===== config.mk =====
export PLATFORM = ihp-sg13g2
export DESIGN_NAME = prog_rom
export DESIGN_NICKNAME = d
export VERILOG_FILES = /design/src/rtl/mips_tb_pkg.sv /design/src/rtl/prog_rom.sv
export SDC_FILE = /design/constraint.sdc
export NUM_CORES = 2
export LEC_CHECK = 0
export BUFFER_PORTS_ARGS = -buffer_cell sg13g2_buf_1
export CORE_MARGIN = 25
export CORE_UTILIZATION = 60
export CTS_CLUSTER_DIAMETER = 50
export DETAILED_ROUTE_END_ITERATION = 8
export PLACE_DENSITY = 0.8
export SYNTH_ARGS = -nofsm -noshare
export SYNTH_HDL_FRONTEND = slang
export SYNTH_SLANG_ARGS = --single-unit

===== constraint.sdc =====
create_clock -name clk -period 2.25 [get_ports clk]
set_clock_uncertainty 0.1 [all_clocks]
set_input_delay 0.45 -clock clk [delete_from_list [all_inputs] [get_ports clk]]
set_output_delay 0.45 -clock clk [all_outputs]
set_load 0.01 [all_outputs]

===== src/rtl/mips_tb_pkg.sv =====
// Shared types and constants for the MIPS program checker.
// The state enum is used by the checker FSM; word constants by the store.
package mips_tb_pkg;

  typedef enum logic [2:0] {
    S_IDLE,
    S_RST,
    S_RUN,
    S_CHECK,
    S_DONE
  } chk_state_t;

  localparam logic [31:0] NOP_WORD         = 32'h0000_0000;
  localparam logic [31:0] DEF_RESET_VECTOR = 32'hBFC0_0000;

endpackage


===== src/rtl/prog_rom.sv =====
// Program store: synchronous write, asynchronous read, fetch decode.
// Out-of-range or misaligned fetches return a NOP and flag a fault.
module prog_rom
  import mips_tb_pkg::*;
#(
  parameter int unsigned DEPTH = 64,
  parameter logic [31:0] BASE  = DEF_RESET_VECTOR,
  localparam int unsigned AW   = $clog2(DEPTH)
) (
  input  logic          clk,
  input  logic          wr_en,
  input  logic [AW-1:0] wr_addr,
  input  logic [31:0]   wr_data,
  input  logic [31:0]   rd_addr,
  input  logic          run,
  output logic [31:0]   rd_data,
  output logic          fetch_fault
);

  logic [31:0] mem_q [DEPTH];
  logic [31:0] off;
  logic        in_range;
  logic        aligned;
  logic        hit;

  // Contents survive reset so a loaded program can be rerun.
  always_ff @(posedge clk) begin
    if (wr_en) begin
      mem_q[wr_addr] <= wr_data;
    end
  end

  assign off      = rd_addr - BASE;
  assign in_range = (off >> (AW + 2)) == 32'd0;
  assign aligned  = off[1:0] == 2'b00;
  assign hit      = in_range & aligned;

  assign rd_data     = hit ? mem_q[off[AW+1:2]] : NOP_WORD;
  assign fetch_fault = run & ~hit;

endmodule


==> metrics.cfg <==
[detailed_routing]
vias_per_cell = 6.39
post_drt_wl_per_cell_um = 41.5
vias = 59763
ant_nets = 0
wirelength_um = 389000
drtIter0Drc = 3935
first_pass_iters = 5
drc = 0

[sta]
tightest_slew_ps = 581
hold_viol_final = 0
slew_headroom_pct = 76.8
final.min_clock_period_ps = 2640
setup_ws_ps = -386
hold_slack_ps = 160
drv_fanout = 2
max_freq_mhz = 379
final_max_slew_viol_count = 0
finalSetupViolCount = 32
fin_crit_sh_pct = 117
rsz0062_at_grt = true

[critical_path]
cp-startpoint = rd_addr[4]
start_kind = input pin
endpoint_kind = output pin
r2r-start = mem_q[61][21]
crit_fanout = 7
r2r_end = mem_q[61][21]
r2r_cells = 1
worstSetupPathType = in2out
worstPathArrival_ps = 2090
rrSetupSlack_ps = 1670
required_ps = 1700

[hold_path]
hold_depth = 2
whs_endpoint = mem_q[19][24]
hp-start = wr_data[24]
min_path_type = in2reg

[cells_and_area]
area_growth_pct = 25.1
n_fill_cell = 9979
fin_cells = 9359
final_area_um2 = 221000
fin_util_pct = 75.4
finalNetCount = 9268
regMostFlops = mem_q
largestRegisters = mem_q: 2048 flops
drive_gt1_share_pct = 15.0
largest_reg_flops = 2048

[power]
power.density_nw_per_um2 = 483
total_power_mw = 107
p_leak_nw = 6630
ir_drop_uv = 20400

[die]
core_area_um2 = 293000
dieArea_um2 = 351000
die_h_um = 592
initial_utilization_pct = 60.2
boundaryPins = 106
nWellTaps = 0
die_w_um = 592
row_count = 143

[global_routing]
grt_remaining_overflow = 0
use_metal4_pct = 0.861
grt_start_max_net_pins = 17
grt_pass1_vias = 62786
grt.metal2_usage_pct = 33.9
metal3_usage_pct = 21.3
antenna_found_initial = 3
grt_pass1_wl_um = 550000
grt_usage_pct = 13.7
top_usage_layer = Metal2

[job]
cap_violations = 0

[yosys]
yosysSeqAreaShare_pct = 56.9
synthTopCellsByCount = 2103 x mux2_1, 2048 x dfrbpq_1, 562 x mux4_1
ys_types = 34
synth-main-ff-cell = dfrbpq_1
yosys.cell_count.top_type = mux2_1
syn-cell-area_um2 = 176000
synth.area.top_cells = dfrbpq_1 57%, mux2_1 22%, mux4_1 12%, buf_8 3.4%, buf_4 1.3%
syn_avg_cell_area_um2 = 29.2
synthDominantCellAreaShare_pct = 56.9
yosysTopAreaCell = dfrbpq_1
ys_ff_latch = 2048
syn_inst = 6047
yosys_warnings = 1

[clock_tree]
cts-buffers-inserted = 387
cts.sink_count = 2048
clock_latency_ps = 450
cts_tree = built
root_buffer = buf_16
path_clk_slew_ps = 20
htreeDepth = 6
clockBufferDepth = 4

[place]
gp_congestion = 0.502
place_hpwl_um = 279000
dp.cells = 8729
port_buffers = 105
placed_area_um2 = 196000

[status]
run_status = finished, violations left
violations = max-fanout violations, negative setup slack

==> timing repair <==
action | 4_1_cts | 5_1_grt
hold buffers | 1 | 0
endpoints found under the setup margin | 33 | 33
pin swaps | 52 | 88
gates resized for setup | 184 | 225
setup buffers | 34 | 66
endpoints found under the hold margin | 2 | 0
==> critical path, cell delays in order <==
cell and delay [ps]:
buf_16 70, buf_2 100, buf_16 80, buf_16 70
buf_16 70, buf_8 90, buf_8 90, mux4_1 190
nand2b_1 70, o21ai_1 100, a22oi_1 110, nand4_1 260
buf_4 160, o21ai_1 50, buf_2 120
==> cell families (layout without fill, tap and decap cells) <==
kind of cell,count (synthesis),count (layout),synth area share [%]
AO/OA/AOI/OAI,180,180,0.984
buffers and inverters,740,2002,6.29
flip-flops,2048,2048,56.9
multiplexers,2665,2665,33.8
other,1,2051,0.00412
AND/OR/NAND/NOR,413,413,2.01
==> worst max path at each step <==
| stage | depth (start not counted) | slack [ps] | end |
|---|---|---|---|
| final | 15 | -390 | rd_data[3] |
| after global routing | 13 | -510 | rd_data[21] |
| after CTS | 14 | -460 | rd_data[16] |
| after detailed placement | 13 | -860 | rd_data[27] |
| after global placement | 11 | -720 | rd_data[9] |
| after floorplan | 8 | 280 | rd_data[14] |
==> cells in the final DEF (no fill, tap or decap), types with 2 or more instances in the layout <==
| master | netlist | layout |
|---|---|---|
| and2_1 | 25 | 22 |
| buf_8 | 255 | 284 |
| nand3b_1 | 4 | 4 |
| a21oi_2 | 0 | 30 |
| nor3_2 | 3 | 10 |
| nor4_1 | 9 | 2 |
| mux2_1 | 2103 | 2100 |
| nor2_2 | 4 | 11 |
| nand2_1 | 112 | 100 |
| inv_2 | 1 | 40 |
| nand4_1 | 12 | 12 |
| a221oi_1 | 7 | 7 |
| tiehi | 1 | 2048 |
| nor2b_2 | 1 | 7 |
| buf_2 | 49 | 305 |
| or2_2 | 1 | 2 |
| a22oi_1 | 34 | 34 |
| or2_1 | 13 | 12 |
| buf_1 | 266 | 650 |
| a21oi_1 | 73 | 43 |
| buf_4 | 152 | 155 |
| inv_1 | 7 | 41 |
| nand2b_1 | 57 | 55 |
| nand2_2 | 0 | 12 |
| nor4_2 | 5 | 12 |
| buf_16 | 10 | 504 |
| nand2b_2 | 0 | 2 |
| nor2b_1 | 21 | 15 |
| nor2_1 | 85 | 78 |
| dfrbpq_1 | 2048 | 2048 |
| inv_4 | 0 | 22 |
| antennanp | 0 | 3 |
| and2_2 | 0 | 3 |
| nor3_1 | 18 | 11 |
| mux4_1 | 562 | 562 |
| o21ai_1 | 65 | 65 |
| nand3_1 | 41 | 41 |
| mux2_2 | 0 | 3 |
==> area by class of cell <==
type                       instances  area [µm²]  area share, %
timing repair buffer            1444       19600           8.88
antenna                            3        16.3        0.00740
clock inverter                    95         699          0.317
sequential                      2048      100000           45.5
clock buffer                     455       19700           8.94
multi-input combinational       3258       65300           29.6
tie                             2048       14900           6.74
inverter                           8        54.4         0.0247
==> routing by layer <==
layer   up-vias  wire length, µm
Metal1    28938                -
Metal2    29215           207000
Metal3     1584           166000
Metal4       26            16500
Metal5        -              100
==> report_power, final <==
group	total, mW	switching (mW)	internal [mW]
Combinational	8.11	3.14	4.96
Sequential	57.5	1.81	55.7
Clock	40.9	12.7	28.2
==> per-stage QoR <==
stage	setup TNS (ps)	setup WS [ps]
final	-8560	-386
after global routing	-11960	-513
after CTS	-12180	-462
after detailed placement	-17290	-856
after global placement	-15410	-724
after floorplan	0	276
Power figures use the tool's default switching activity.
